<file path="config.mk">
export PLATFORM = asap7
export DESIGN_NAME = serial_borrow_subtractor
export DESIGN_NICKNAME = d
export VERILOG_FILES = /design/src/rtl/sub_pkg.sv /design/src/rtl/full_subtractor.sv /design/src/rtl/serial_borrow_subtractor.sv
export SDC_FILE = /design/constraint.sdc
export NUM_CORES = 1
export LEC_CHECK = 0
export ABC_AREA = 1
export BUFFER_PORTS_ARGS = -buffer_cell BUFx3_ASAP7_75t_R
export CORE_ASPECT_RATIO = 0.9
export CORE_MARGIN = 0.5
export CORE_UTILIZATION = 50
export CORNER = TC
export CTS_BUF_LIST = BUFx8_ASAP7_75t_R BUFx16f_ASAP7_75t_R
export DETAILED_ROUTE_END_ITERATION = 8
export PLACE_DENSITY = 0.83
export SYNTH_ARGS = -nofsm -noshare
export SYNTH_HDL_FRONTEND = slang
export SYNTH_SLANG_ARGS = --single-unit
export TNS_END_PERCENT = 30
</file>
<file path="constraint.sdc">
# times in ps, capacitances in fF
create_clock -name clk -period 270 [get_ports clk]
set_input_delay 67.5 -clock clk [delete_from_list [all_inputs] [get_ports clk]]
set_output_delay 67.5 -clock clk [all_outputs]
set_load 1 [all_outputs]
</file>
<file path="src/rtl/sub_pkg.sv">
// Shared definitions for the serial borrow subtractor: FSM state encoding
// and the default operand width.
package sub_pkg;

  localparam int DEFAULT_WIDTH = 4;

  typedef enum logic [1:0] {
    IDLE = 2'd0,
    RUN  = 2'd1,
    DONE = 2'd2
  } state_t;

endpackage

</file>
<file path="src/rtl/full_subtractor.sv">
// Single-bit full subtractor: diff = x - y - bi, bo set when the bit borrows.
module full_subtractor (
  input  logic x,
  input  logic y,
  input  logic bi,
  output logic diff,
  output logic bo
);

  assign diff = x ^ y ^ bi;
  assign bo   = (~x & y) | (~x & bi) | (y & bi);

endmodule

</file>
<file path="src/rtl/serial_borrow_subtractor.sv">
// Bit-serial subtractor: {bout,d} = a - b - bin, one bit per clock, LSB
// first, with the borrow rippled through a flop between bit cycles.
// Optional signed-overflow output is enabled by defining OVF_FLAG_EN.
// Timing: start accepted at edge N; bits are processed at edges N+1..N+WIDTH;
// at edge N+WIDTH+1 the results are published and done pulses for one cycle.
module serial_borrow_subtractor
  import sub_pkg::*;
#(
  parameter int WIDTH = DEFAULT_WIDTH
) (
  input  logic             clk,
  input  logic             rst,
  input  logic             start,
  input  logic [WIDTH-1:0] a,
  input  logic [WIDTH-1:0] b,
  input  logic             bin,
  output logic             busy,
  output logic             done,
  output logic [WIDTH-1:0] d,
  output logic             bout
`ifdef OVF_FLAG_EN
  ,
  output logic             ovf
`endif
);

  localparam int CNT_W = $clog2(WIDTH) + 1;
  localparam logic [CNT_W-1:0] LAST_CNT = CNT_W'(WIDTH);

  state_t           state;
  logic [WIDTH-1:0] a_sh;
  logic [WIDTH-1:0] b_sh;
  logic [WIDTH-1:0] work;
  logic             borrow;
  logic [CNT_W-1:0] cnt;
  logic             bit_diff;
  logic             bit_bo;

`ifdef OVF_FLAG_EN
  // Operand sign bits shift out during RUN, so keep them for the flag.
  logic a_msb;
  logic b_msb;
`endif

  full_subtractor u_stage (
    .x    (a_sh[0]),
    .y    (b_sh[0]),
    .bi   (borrow),
    .diff (bit_diff),
    .bo   (bit_bo)
  );

  // FSM with operand/result datapath and registered outputs.
  // NOTE: every register here uses <= so all updates see pre-edge values;
  // blocking assignments would make the shift chain order-dependent.
  always_ff @(posedge clk) begin
    if (rst) begin
      state  <= IDLE;
      busy   <= 1'b0;
      done   <= 1'b0;
      d      <= '0;
      bout   <= 1'b0;
      a_sh   <= '0;
      b_sh   <= '0;
      work   <= '0;
      borrow <= 1'b0;
      cnt    <= '0;
`ifdef OVF_FLAG_EN
      ovf    <= 1'b0;
      a_msb  <= 1'b0;
      b_msb  <= 1'b0;
`endif
    end else begin
      done <= 1'b0;
      case (state)
        IDLE: begin
          if (start) begin
            a_sh   <= a;
            b_sh   <= b;
            borrow <= bin;
            cnt    <= '0;
            busy   <= 1'b1;
            state  <= RUN;
`ifdef OVF_FLAG_EN
            a_msb  <= a[WIDTH-1];
            b_msb  <= b[WIDTH-1];
`endif
          end
        end
        RUN: begin
          if (cnt == LAST_CNT) begin
            // All bits processed: publish the result in one step.
            d     <= work;
            bout  <= borrow;
            done  <= 1'b1;
            state <= DONE;
`ifdef OVF_FLAG_EN
            ovf   <= (a_msb != b_msb) && (work[WIDTH-1] != a_msb);
`endif
          end else begin
            a_sh   <= a_sh >> 1;
            b_sh   <= b_sh >> 1;
            work   <= {bit_diff, work[WIDTH-1:1]};
            borrow <= bit_bo;
            cnt    <= cnt + CNT_W'(1);
          end
        end
        DONE: begin
          busy  <= 1'b0;
          state <= IDLE;
        end
        default: begin
          busy  <= 1'b0;
          state <= IDLE;
        end
      endcase
    end
  end

endmodule

</file>
<file path="asap7_excerpts/config.mk">
# Excerpt of asap7/config.mk
# The design's config.mk overrides what is set with ?=.
export DONT_USE_CELLS          = *x1p*_ASAP7* *xp*_ASAP7*
export DONT_USE_CELLS          += SDF* ICG*
export IO_PLACER_H             ?= M4
export IO_PLACER_V             ?= M5
export MIN_ROUTING_LAYER       ?= M2
export MIN_CLK_ROUTING_LAYER   ?= M4
export MAX_ROUTING_LAYER       ?= M7
</file>
<file path="asap7_excerpts/tech.lef">
# Excerpt of asap7/lef/asap7_tech_1x_201209.lef
LAYER M1
  TYPE ROUTING ;
  DIRECTION VERTICAL ;
  PITCH 0.036 ;
  WIDTH 0.018 ;
END M1
LAYER M2
  TYPE ROUTING ;
  DIRECTION HORIZONTAL ;
  WIDTH 0.018 ;
  PITCH 0.045 0.036 ;
END M2
LAYER M3
  TYPE ROUTING ;
  DIRECTION VERTICAL ;
  PITCH 0.036 ;
  WIDTH 0.018 ;
END M3
LAYER M4
  TYPE ROUTING ;
  DIRECTION HORIZONTAL ;
  PITCH 0.048 ;
  WIDTH 0.024 ;
END M4
LAYER M5
  TYPE ROUTING ;
  DIRECTION VERTICAL ;
  PITCH 0.048 ;
  WIDTH 0.024 ;
END M5
LAYER M6
  TYPE ROUTING ;
  DIRECTION HORIZONTAL ;
  PITCH 0.064 ;
  WIDTH 0.032 ;
END M6
LAYER M7
  TYPE ROUTING ;
  DIRECTION VERTICAL ;
  PITCH 0.064 ;
  WIDTH 0.032 ;
  TYPE ROUTING ;
  DIRECTION VERTICAL ;
END M7
# Excerpt of asap7/lef/asap7sc7p5t_28_R_1x_220121a.lef
SITE asap7sc7p5t
  CLASS CORE ;
  SIZE 0.054 BY 0.270 ;
END asap7sc7p5t
</file>
<file path="asap7_excerpts/setRC.tcl">
# Excerpt of asap7/setRC.tcl
# kohm/um and fF/um, for estimates until the routed wires are extracted.
set_layer_rc -layer M2 -resistance 4.62311E-02 -capacitance 1.84542E-01
set_layer_rc -layer M3 -resistance 3.63251E-02 -capacitance 1.53955E-01
set_layer_rc -layer M4 -resistance 2.03083E-02 -capacitance 1.89434E-01
set_layer_rc -layer M5 -resistance 1.93005E-02 -capacitance 1.71593E-01
set_layer_rc -layer M6 -resistance 1.18619E-02 -capacitance 1.76146E-01
set_layer_rc -layer M7 -resistance 1.25311E-02 -capacitance 1.47030E-01
set_wire_rc -signal -resistance 3.23151E-02 -capacitance 1.73323E-01
set_wire_rc -clock -resistance 5.13971E-02 -capacitance 1.44549E-01
</file>
<file path="asap7_excerpts/cells.lib">
/* Parts of the Liberty data used for synthesis and timing (excerpt, values as in the source).
   Cells: for some kinds of gate, the type with the most total area after synthesis (run 1). Some
   cells of the worst setup path after synthesis (run 1) are included. Some of that path's arcs have
   their delay table, with only the index points near the path's slews and loads. Units and nominal
   conditions, the same in each file, are given once. Other cells, attributes and tables are
   omitted. */
/* asap7/lib/NLDM/asap7sc7p5t_AO_RVT_TT_nldm_211120.lib.gz */
library (asap7sc7p5t_AO_RVT_TT_nldm_211120) {
  delay_model : table_lookup;
  capacitive_load_unit (1,ff);
  leakage_power_unit : "1pW";
  time_unit : "1ps";
  voltage_unit : "1V";
  nom_temperature : 25;
  nom_voltage : 0.7;
  operating_conditions (PVT_0P7V_25C) {
    process : 1;
    temperature : 25;
    voltage : 0.7;
  }
  lu_table_template (delay_template_7x7_x1) {
    variable_1 : input_net_transition;
    variable_2 : total_output_net_capacitance;
  }
  cell (AOI21x1_ASAP7_75t_R) {
    area : 0.11664;
    leakage_power () {
      value : 126.959;
    }
    pin (Y) {
      direction : output;
      function : "(!A1 * !B) + (!A2 * !B)";
      timing () {
        related_pin : "A2";
        timing_sense : negative_unate;
        timing_type : combinational;
        cell_rise (delay_template_7x7_x1) {
          index_1 ("10, 20, 40");
          index_2 ("2.88, 5.76, 11.52, 23.04");
          values ( \
            "20.0967, 31.2791, 53.5571, 98.0454", \
            "22.8172, 33.9947, 56.2696, 100.784", \
            "27.8388, 39.3208, 61.6117, 106.311" \
          );
        }
      }
    }
    pin (A1) {
      direction : input;
      capacitance : 1.11252;
    }
    pin (A2) {
      direction : input;
      capacitance : 0.963289;
    }
    pin (B) {
      direction : input;
      capacitance : 1.13437;
    }
  }
}
/* asap7/lib/NLDM/asap7sc7p5t_INVBUF_RVT_TT_nldm_220122.lib.gz */
library (asap7sc7p5t_INVBUF_RVT_TT_nldm_211120) {
  lu_table_template (delay_template_7x7_x1) {
    variable_1 : input_net_transition;
    variable_2 : total_output_net_capacitance;
  }
  cell (INVx5_ASAP7_75t_R) {
    area : 0.10206;
    pin (Y) {
      direction : output;
      function : "!A";
      timing () {
        related_pin : "A";
        timing_sense : negative_unate;
        timing_type : combinational;
        cell_fall (delay_template_7x7_x1) {
          index_1 ("80, 160");
          index_2 ("5.76, 11.52, 23.04");
          values ( \
            "20.7386, 29.2722, 41.9583", \
            "27.2404, 38.8749, 56.4584" \
          );
        }
      }
    }
    pin (A) {
      direction : input;
      capacitance : 2.90749;
    }
  }
}
/* asap7/lib/NLDM/asap7sc7p5t_OA_RVT_TT_nldm_211120.lib.gz */
library (asap7sc7p5t_OA_RVT_TT_nldm_211120) {
  cell (OAI21x1_ASAP7_75t_R) {
    area : 0.11664;
    leakage_power () {
      value : 140.085;
    }
    pin (Y) {
      direction : output;
      function : "(!A1 * !A2) + (!B)";
    }
    pin (A1) {
      direction : input;
      capacitance : 1.1124;
    }
    pin (A2) {
      direction : input;
      capacitance : 0.952497;
    }
    pin (B) {
      direction : input;
      capacitance : 1.25069;
    }
  }
}
/* asap7/lib/NLDM/asap7sc7p5t_SEQ_RVT_TT_nldm_220123.lib */
library (asap7sc7p5t_SEQ_RVT_TT_nldm_220123) {
  lu_table_template (delay_template_7x7) {
    variable_1 : input_net_transition;
    variable_2 : total_output_net_capacitance;
  }
  cell (DFFHQNx1_ASAP7_75t_R) {
    area : 0.2916;
    leakage_power () {
      value : 229.737;
    }
    pin (QN) {
      direction : output;
      function : "IQN";
      timing () {
        related_pin : "CLK";
        timing_sense : non_unate;
        timing_type : rising_edge;
        cell_fall (delay_template_7x7) {
          index_1 ("5, 10, 20");
          index_2 ("1.44, 2.88, 5.76, 11.52");
          values ( \
            "50.6291, 58.9449, 71.3712, 92.0028", \
            "52.3665, 60.6831, 73.1098, 93.7363", \
            "55.6394, 63.9543, 76.3841, 97.0178" \
          );
        }
      }
    }
    pin (CLK) {
      direction : input;
      capacitance : 0.474736;
    }
    pin (D) {
      direction : input;
      capacitance : 0.558822;
    }
    ff (IQN,IQNN) {
      clocked_on : "CLK";
      next_state : "!D";
    }
  }
}
/* asap7/lib/NLDM/asap7sc7p5t_SIMPLE_RVT_TT_nldm_211120.lib.gz */
library (asap7sc7p5t_SIMPLE_RVT_TT_nldm_211120) {
  lu_table_template (delay_template_7x7_x1) {
    variable_1 : input_net_transition;
    variable_2 : total_output_net_capacitance;
  }
  cell (NAND2x2_ASAP7_75t_R) {
    area : 0.1458;
    pin (Y) {
      direction : output;
      function : "(!A) + (!B)";
      timing () {
        related_pin : "A";
        timing_sense : negative_unate;
        timing_type : combinational;
        cell_rise (delay_template_7x7_x1) {
          index_1 ("40, 80, 160");
          index_2 ("1.44, 2.88, 5.76, 11.52");
          values ( \
            "21.1904, 25.2834, 32.0861, 43.7188", \
            "28.903, 34.6813, 43.8463, 58.3173", \
            "40.2223, 47.9293, 60.3941, 80.5302" \
          );
        }
      }
    }
    pin (A) {
      direction : input;
      capacitance : 1.92205;
    }
    pin (B) {
      direction : input;
      capacitance : 2.03952;
    }
  }
  cell (NOR2x1_ASAP7_75t_R) {
    area : 0.08748;
    leakage_power () {
      value : 82.0628;
    }
    pin (Y) {
      direction : output;
      function : "(!A * !B)";
      timing () {
        related_pin : "A";
        timing_sense : negative_unate;
        timing_type : combinational;
        cell_fall (delay_template_7x7_x1) {
          index_1 ("10, 20, 40");
          index_2 ("0.72, 1.44");
          values ( \
            "10.4794, 12.9493", \
            "13.661, 16.4268", \
            "18.1092, 21.9899" \
          );
        }
      }
      timing () {
        related_pin : "B";
        timing_sense : negative_unate;
        timing_type : combinational;
        cell_rise (delay_template_7x7_x1) {
          index_1 ("10, 20, 40");
          index_2 ("0.72, 1.44");
          values ( \
            "9.71345, 12.7294", \
            "12.2779, 15.8252", \
            "15.6756, 20.4139" \
          );
        }
      }
    }
    pin (A) {
      direction : input;
      capacitance : 1.00136;
    }
    pin (B) {
      direction : input;
      capacitance : 1.01718;
    }
  }
  cell (NOR2x2_ASAP7_75t_R) {
    area : 0.1458;
    pin (Y) {
      direction : output;
      function : "(!A * !B)";
      timing () {
        related_pin : "B";
        timing_sense : negative_unate;
        timing_type : combinational;
        cell_fall (delay_template_7x7_x1) {
          index_1 ("20, 40");
          index_2 ("2.88, 5.76");
          values ( \
            "14.945, 20.0166", \
            "19.7415, 26.3428" \
          );
        }
      }
    }
    pin (A) {
      direction : input;
      capacitance : 1.93079;
    }
    pin (B) {
      direction : input;
      capacitance : 2.05083;
    }
  }
}
</file>
---- Cells and area after synthesis (run 1), for the excerpt's cell types ----
instances and area
  library cell      count  area (um2)
  DFFHQNx1          25     7.290
  OAI21x1           22     2.566
  AOI21x1           14     1.633
  NOR2x1            18     1.575
  NOR2x2            2      0.292
  NAND2x2           1      0.146
  INVx5             1      0.102
  other types (10)  65     5.016
  total             148    18.619

---- Worst setup path after synthesis (run 1), arc by arc ----
No wires, ideal clock.
start of the path
  path type ............................... reg2reg
  clock arrival at the launching flip-flop .. 0.0 ps
arc by arc
  library cell  timing arc  edge in and out  slew at the input (ps)  load capacitance (fF)  cell delay (ps)  arrival at the output (ps)
  DFFHQNx1      CLK->QN     rise->fall       0.0                     5.52                   68.6             68.6
  NAND2x2       A->Y        fall->rise       51.6                    3.62                   29.9             98.5
  NOR2x2        B->Y        rise->fall       32.2                    5.45                   23.2             121.8
  AOI21x1       A2->Y       fall->rise       32.4                    11.09                  57.9             179.7
  INVx5         A->Y        rise->fall       101.2                   8.12                   26.3             206.0
  NOR2x1        B->Y        fall->rise       31.2                    0.96                   15.6             221.6
  NOR2x1        A->Y        rise->fall       18.9                    0.56                   12.7             234.2
end of the path
  arrival time ............................ 234.2 ps
  data required time ...................... 263.4 ps
  slack ................................... 29.2 ps

==> flow_summary.json, run 1 <==
{
  "status": "complete, no violations",
  "hp-class": "in -> reg",
  "ir_drop_mv": 3.85,
  "numCtsBuffers": 3,
  "clk_pin_slew_ps": 18,
  "gp_congestion": 0.471,
  "clkLatencyLatePin_ps": 46,
  "fin_ws_ps": 40.5,
  "yosysTopAreaCell": "DFFHQNx1",
  "cp_max_fo": 14,
  "grt_max_degree": 16,
  "rows": 21,
  "synth-compound-area-share": 0.254,
  "setup_viol": 0,
  "min_period_ps": 230,
  "htree_num_levels": 1,
  "grt_pass1_vias": 1159,
  "dp_hpwl_um": 218,
  "netlist_instances": 148,
  "wl_m4_um": 14,
  "grt_first_pass_wirelength_um": 470,
  "period_share": 0.850,
  "required_ps": 312,
  "fin_nets": 189,
  "overflow": 0,
  "core_area_um2": 36.1,
  "first_pass_iters": 2,
  "syn_area_um2": 18.6,
  "cp-startpoint": "state[0]",
  "synth_comb_area_leader": "simple AND/OR/NAND/NOR gates",
  "synth.top_cell.area_share": 0.392,
  "ys.warnings.count": 1,
  "dieArea_um2": 50.5,
  "hold_buffers": 0,
  "p_per_area_mw_per_mm2": 11700,
  "ys_types": 17,
  "io_buffers": 18,
  "drt-m2-wl_um": 103,
  "syn_avg_cell_area_um2": 0.126,
  "start_util": 0.515,
  "wl_per_cell_um": 1.22,
  "p_leak_nw": 18.8,
  "syn2layout_area_growth_pct": 22.0,
  "wirelength_um": 264,
  "viasPerCell": 5.44,
  "synth-xor-area-share": 0,
  "diodes": 0,
  "synthAdderAreaFrac": 0.0110,
  "worstPathArrival_ps": 272,
  "ys_seq_area_frac": 0.392,
  "fmax_mhz": 4360,
  "vias": 1181,
  "final_common_cell": "BUFx3",
  "dr_wl_m3_um": 141,
  "whs_ps": 42.8,
  "drc_errors": 0,
  "clk_path_buf_depth": 2,
  "cts_tree": "done",
  "crit_path_end_kind": "register",
  "cp-start-kind": "register",
  "finalHoldViolations": 0,
  "postCtsSetupRepairBufs": 0,
  "ioPinCount": 19,
  "preCtsSetupSlack_ps": 36.3,
  "cap_viol_max_count": 0,
  "root_buffer": "BUFx8",
  "ys_seq_elements": 25,
  "rsz0062_at_grt": "no",
  "fin_setup_tns_ps": 0,
  "synth_area_leaders": "DFFHQNx1 (39%), OAI21x1 (14%), AOI21x1 (8.8%)",
  "post_cts_resize_count": 0,
  "synth_nets": 161,
  "timing_worst_setup_path_type": "reg -> reg",
  "skew_ps": 2.09,
  "dieHeight_um": 6.79,
  "slew_violations": 0,
  "ant_nets": 0,
  "relSlewSlack": 0.539,
  "die_w_um": 7.43,
  "final_layout_size_suffix_gt1_frac": 0.211,
  "clock_sinks": 25,
  "highest_layer": "M5",
  "hold_start": "rst",
  "layout_common_cells": "BUFx3 (27), INVx1 (26), DFFHQNx1 (25)",
  "r2r_start": "state[0]",
  "drt_iter0_drc": 12,
  "worst_slew_pin_slew_ps": 147,
  "grt_usage": 0.0742,
  "yosys.area_share.simple": 0.259
}
## registers in the layout, summed over array words and instances, names as in the netlist
register,count
busy,1
b_sh,4
bout,1
state,2
done,1
borrow,1
d,4
work,4
a_sh,4
cnt,3
## critical path, stage by stage, from the launching register on
cell	delay, ps
DFFHQNx1	56
INVx1	17
NAND2x1	68
BUFx3	43
OAI21x1	12
NOR2x1	14
NOR2x1	13
## area by class of cell
type / count / area [µm²]
fillers: 198 / 13.4
well taps: 42 / 1.22
flip-flops and latches: 25 / 7.29
inverters: 27 / 1.24
clock buffers: 4 / 0.846
repair buffers: 27 / 2.36
multi-input cells: 92 / 9.75
## where the power goes
group | switching (mW) | internal, mW | total [mW]
sequential | 0.00416 | 0.117 | 0.121
combinational | 0.0283 | 0.0173 | 0.0456
clock | 0.0369 | 0.0631 | 0.100
total | 0.0694 | 0.197 | 0.266
## layer usage
| layer | track usage | vias to the layer above |
|---|---|---|
| M2 | 0.142 | 611 |
| M3 | 0.174 | 41 |
| M1 | - | 516 |
| M5 | 0.0158 | 0 |
| M7 | 0 | - |
| M4 | 0.0269 | 13 |
| M6 | 0 | 0 |
## Yosys cell counts
cell	count
OAI21x1	22
AND2x2	2
NOR2x2	2
OR3x1	1
NAND2x2	1
NOR2x1	18
DFFHQNx1	25
AO21x1	6
FAx1	1
INVx1	26
BUFx3	3
AND3x1	4
NAND2x1	16
AOI21x1	14
INVx5	1
NAND3x1	5
BUFx2	1
## final timing paths
path,to,slack [ps],cells after the start
min,bout,43,2
min reg2reg,work[2],53,1
max,b_sh[2],40,6
max reg2reg,b_sh[2],40,6
## metrics by stage
stage / cell area (µm²) / total power [mW] / utilization / std cells
finish: 22.7 / 0.266 / 0.629 / 217
global route: 22.7 / 0.272 / 0.629 / 217
CTS: 22.7 / 0.268 / 0.629 / 217
floorplan: 18.6 / 0.161 / - / 148
global placement: 21.9 / 0.170 / 0.605 / 213
detailed placement: 21.9 / 0.171 / 0.605 / 213
## cells by family after synthesis
group | Yosys count
flip-flops | 25
buffers and inverters | 31
adder cells (fa/ha/maj) | 1
AND/OR/NAND/NOR | 49
AO/OA/AOI/OAI | 42
Power figures use the tool's default switching activity.
==> run 2: changes to the inputs <==
- RECOVER_POWER: unset -> 50
==> run 2 against run 1 <==
Sequential power is essentially flat. Total power is essentially flat. Sequential cell count is the same. Utilization shrank 0.36 points. Largest cell class unchanged. Largest power group unchanged. Highest routed layer unchanged.
==> flow_summary.json, run 2 (synthesis gave the netlist of run 1 again) <==
{
  "grt_usage": 0.0742,
  "p_per_area_mw_per_mm2": 11800,
  "root_buffer": "BUFx8",
  "wl_m4_um": 14,
  "required_ps": 312,
  "ff2ff_path_depth": 6,
  "reg2reg_slack_ps": 40,
  "diodes": 0,
  "period_share": 0.850,
  "whs_ps": 43.0,
  "wl_per_cell_um": 1.22,
  "die_w_um": 7.43,
  "p_int_mw": 0.197,
  "clk_pin_slew_ps": 18,
  "layout_common_cells": "INVx1 (26), DFFHQNx1 (25), OAI21x1 (22)",
  "p_leak_nw": 18.2,
  "dp_hpwl_um": 218,
  "crit_path_end_kind": "register",
  "numCtsBuffers": 3,
  "ir_drop_mv": 3.98,
  "drc_errors": 0,
  "finalHoldViolations": 0,
  "status": "complete, no violations",
  "ant_nets": 0,
  "max_stage_delay_ps": 68,
  "hold_start": "rst",
  "worstPathCellList": "INVx1 > NAND2x1 > BUFx3 > OAI21x1 > NOR2x1 > NOR2x1",
  "power_switching_mw": 0.0693,
  "htree_num_levels": 1,
  "core_area_um2": 36.1,
  "crit_top_cell": "NOR2x1",
  "drt-m2-wl_um": 102,
  "dieHeight_um": 6.79,
  "final_layout_size_suffix_gt1_frac": 0.211,
  "gp_congestion": 0.471,
  "viasPerCell": 5.45,
  "grt_first_pass_wirelength_um": 470,
  "r2r_start": "state[0]",
  "cp-start-kind": "register",
  "cap_viol_max_count": 0,
  "postCtsSetupRepairBufs": 0,
  "dieArea_um2": 50.5,
  "finalPower_mw": 0.266,
  "overflow": 0,
  "clk_path_buf_depth": 2,
  "grt_pass1_vias": 1159,
  "start_util": 0.515,
  "rsz0062_at_grt": "no",
  "drt_iter0_drc": 11,
  "seq_power_share": 0.454,
  "syn2layout_area_growth_pct": 21.3,
  "rr_endpoint": "b_sh[2]",
  "fin_setup_tns_ps": 0,
  "min_period_ps": 230,
  "wirelength_um": 265,
  "nFillCells": 207,
  "rows": 21,
  "worstPathArrival_ps": 272,
  "dr_wl_m3_um": 142,
  "hold_end": "bout",
  "fmax_mhz": 4360,
  "slew_violations": 0,
  "cts_tree": "done",
  "fin_nets": 189,
  "io_buffers": 18,
  "clock_sinks": 25,
  "worst_slew_pin_slew_ps": 147,
  "hold_buffers": 0,
  "setup_viol": 0,
  "clkPwrFrac": 0.376,
  "relSlewSlack": 0.539,
  "p_sw_frac": 0.260,
  "whs_path_depth": 2,
  "cp_max_fo": 14,
  "clkLatencyLatePin_ps": 46,
  "vias": 1183,
  "first_pass_iters": 2,
  "grt_max_degree": 16,
  "skew_ps": 2.06,
  "hp-class": "in -> reg",
  "ioPinCount": 19,
  "combinationalPowerShare": 0.170,
  "timing_worst_setup_path_type": "reg -> reg",
  "crit_slowest_cell": "NAND2x1",
  "post_cts_resize_count": 0,
  "final_common_cell": "INVx1"
}
-- run 2: layout make-up --
cell class,instances,area (µm²),area share
inverters,27,1.24,0.0549
multi-input cells,92,9.75,0.432
repair buffers,27,2.23,0.0988
clock buffers,4,0.846,0.0374
well taps,42,1.22,0.0542
flip-flops and latches,25,7.29,0.323
-- run 2: per-stage QoR --
stage | setup WS (ps) | cell area, µm² | instances | util
floorplan | 29.2 | 18.6 | 148 | -
global placement | 39.9 | 21.9 | 213 | 0.605
detailed placement | 36.3 | 21.9 | 213 | 0.605
CTS | 37.7 | 22.7 | 217 | 0.629
global route | 30.7 | 22.6 | 217 | 0.625
finish | 40.4 | 22.6 | 217 | 0.625
-- run 2: worst max-delay path by stage --
stage	start	endpoint
3_5_place_dp	state[0]	cnt[1]
2_1_floorplan	cnt[0]	a_sh[0]
6_report	state[0]	b_sh[2]
5_1_grt	state[0]	b_sh[2]
4_1_cts	state[0]	b_sh[2]
3_3_place_gp	state[0]	cnt[1]
-- run 2: critical path: cells and delay by family, from the launching register on --
| kind | cells | cell delay (ps) |
|---|---|---|
| and+or+nand+nor | 3 | 94 |
| buffers and inverters | 2 | 60 |
| DFF | 1 | 56 |
| AOI/OAI and AO/OA | 1 | 12 |
-- run 2: power groups by stage --
stage	Sequential (mW)	Clock [mW]	Combinational, mW
after floorplan	0.125	0	0.0355
after global placement	0.125	0	0.0451
after detailed placement	0.125	0	0.0461
after CTS	0.121	0.101	0.0461
after global routing	0.121	0.103	0.0479
final	0.121	0.100	0.0454
-- run 2: metal layers --
| layer | share of wire | vias to the layer above | track usage |
|---|---|---|---|
| M1 | - | 516 | - |
| M2 | 0.38 | 613 | 0.142 |
| M3 | 0.54 | 41 | 0.174 |
| M4 | 0.053 | 13 | 0.0269 |
| M5 | 0.019 | 0 | 0.0158 |
| M6 | 0 | 0 | 0 |
| M7 | 0 | - | 0 |
==> run 3: changes to the inputs <==
==> constraint.sdc (replaced) <==
# times in ps, capacitances in fF
create_clock -name clk -period 270 [get_ports clk]
set_input_delay 13.5 -clock clk [delete_from_list [all_inputs] [get_ports clk]]
set_output_delay 13.5 -clock clk [all_outputs]
set_load 1 [all_outputs]
==> run 3 against run 2 <==
Clock skew decreased by 0.22 ps. Total power decreased by 10%. Fmax decreased by 3.5%.
==> flow_summary.json, run 3 (synthesis gave the netlist of run 1 again) <==
{
  "status": "complete, no violations",
  "grt_pass1_vias": 1181,
  "grt_max_degree": 15,
  "grt_usage": 0.0767,
  "final_common_cell": "INVx1",
  "dieArea_um2": 50.5,
  "ioPinCount": 19,
  "max_stage_delay_ps": 53,
  "dp_hpwl_um": 220,
  "drt_iter0_drc": 16,
  "placedInstanceArea_um2": 21.8,
  "finalHoldViolations": 0,
  "core_area_um2": 36.1,
  "clkLatencyLatePin_ps": 45,
  "gp_congestion": 0.473,
  "required_ps": 305,
  "nFillCells": 194,
  "layout_common_cells": "INVx1 (28), DFFHQNx1 (25), OAI21x1 (22)",
  "cp_top_family": "buffers and inverters",
  "overflow": 0,
  "p_per_area_mw_per_mm2": 10600,
  "fmax_mhz": 4200,
  "stdcell_count": 219,
  "die_w_um": 7.43,
  "relSlewSlack": 0.562,
  "rsz0062_at_grt": "no",
  "dieHeight_um": 6.79,
  "worstPathArrival_ps": 273,
  "ant_nets": 0,
  "clk_path_buf_depth": 2,
  "clock_sinks": 25,
  "viasPerCell": 5.42,
  "period_share": 0.881,
  "whs_path_depth": 3,
  "ir_drop_mv": 4.34,
  "finalPower_mw": 0.238,
  "ff2ff_path_depth": 6,
  "skew_ps": 1.85,
  "dp.cells": 212,
  "worstPathBufferInverterCount": 2,
  "first_pass_iters": 2,
  "slew_violations": 0,
  "preCtsSetupSlack_ps": 41.0,
  "finalInstanceArea_um2": 22.4,
  "io_buffers": 18,
  "rows": 21,
  "start_util": 0.515,
  "min_period_ps": 238,
  "worstPathCellList": "BUFx2 > NOR2x2 > AOI21x1 > INVx1 > NOR2x1 > NOR2x1",
  "wirelength_um": 262,
  "fin_nets": 191,
  "drc_errors": 0,
  "setup_viol": 0,
  "postCtsSetupRepairBufs": 0,
  "wl_per_cell_um": 1.20,
  "syn2layout_area_growth_pct": 20.5,
  "cp_max_fo": 10,
  "critical_path_depth": 6,
  "fin_ws_ps": 32.1,
  "crit_path_end_kind": "register",
  "timing_worst_setup_path_type": "reg -> reg",
  "p_leak_nw": 17.8,
  "hp-class": "in -> reg",
  "cp-start-kind": "register",
  "worst_slew_pin_slew_ps": 140,
  "fin_setup_tns_ps": 0,
  "crit_slowest_cell": "DFFHQNx1",
  "grt_first_pass_wirelength_um": 480,
  "reg2reg_slack_ps": 32,
  "post_cts_resize_count": 0,
  "cts_tree": "done",
  "crit_top_cell": "NOR2x1",
  "clk_pin_slew_ps": 17,
  "cap_viol_max_count": 0,
  "vias": 1188,
  "htree_num_levels": 1,
  "numCtsBuffers": 3,
  "diodes": 0,
  "final_layout_size_suffix_gt1_frac": 0.209,
  "root_buffer": "BUFx8"
}
-- run 3: cell count changes in the layout (fill, tap and decap cells not counted), sizes merged --
| cell | before | now |
|---|---|---|
| BUF | 31 | 32 |
| INV | 27 | 28 |
-- run 3: area by class of cell --
type	instances	area, µm²	share of cell area
Clock buffer	3	0.525	0.0234
Clock inverter	1	0.0437	0.00195
Inverter	27	1.18	0.0526
Multi-Input combinational cell	92	9.75	0.435
Sequential cell	25	7.29	0.325
Tap cell	42	1.22	0.0546
Timing Repair Buffer	29	2.42	0.108
-- run 3: path summary, 6_finish.rpt --
check | from | end
setup reg to reg | state[0] | b_sh[2]
setup / recovery | state[0] | b_sh[2]
hold reg to reg | work[2] | work[2]
hold / removal | rst | d[3]
-- run 3: stage by stage --
| step | hold WS [ps] | utilization |
|---|---|---|
| after global placement | 38.9 | 0.605 |
| after detailed placement | 38.8 | 0.605 |
| after global routing | 5.29 | 0.621 |
| after floorplan | 23.6 | - |
| final | 4.44 | 0.621 |
| after CTS | 4.17 | 0.626 |
-- run 3: repair_timing --
action / CTS / global route
setup endpoints to repair: 0 / 0
hold buffers: 3 / 0
endpoints found under the hold margin: 8 / 0
-- run 3: tightest hold or removal path, delay by kind of cell --
kind | cells | cell delay [ps]
buffers and inverters | 2 | 38
AOI/OAI and AO/OA | 1 | 11
-- run 3: where the power goes --
| group | total [mW] | internal [mW] | switching (mW) |
|---|---|---|---|
| Sequential | 0.121 | 0.117 | 0.00407 |
| Clock | 0.0715 | 0.0387 | 0.0328 |
| Combinational | 0.0458 | 0.0175 | 0.0283 |
| Total | 0.238 | 0.173 | 0.0651 |
-- run 3: per-layer routing --
layer  vias up  routed length, µm  track usage
M7           -                  0            0
M2         610                 98        0.158
M3          45                141        0.171
M5           0                  7       0.0242
M1         520                  -            -
M4          13                 14       0.0196
M6           0                  0            0
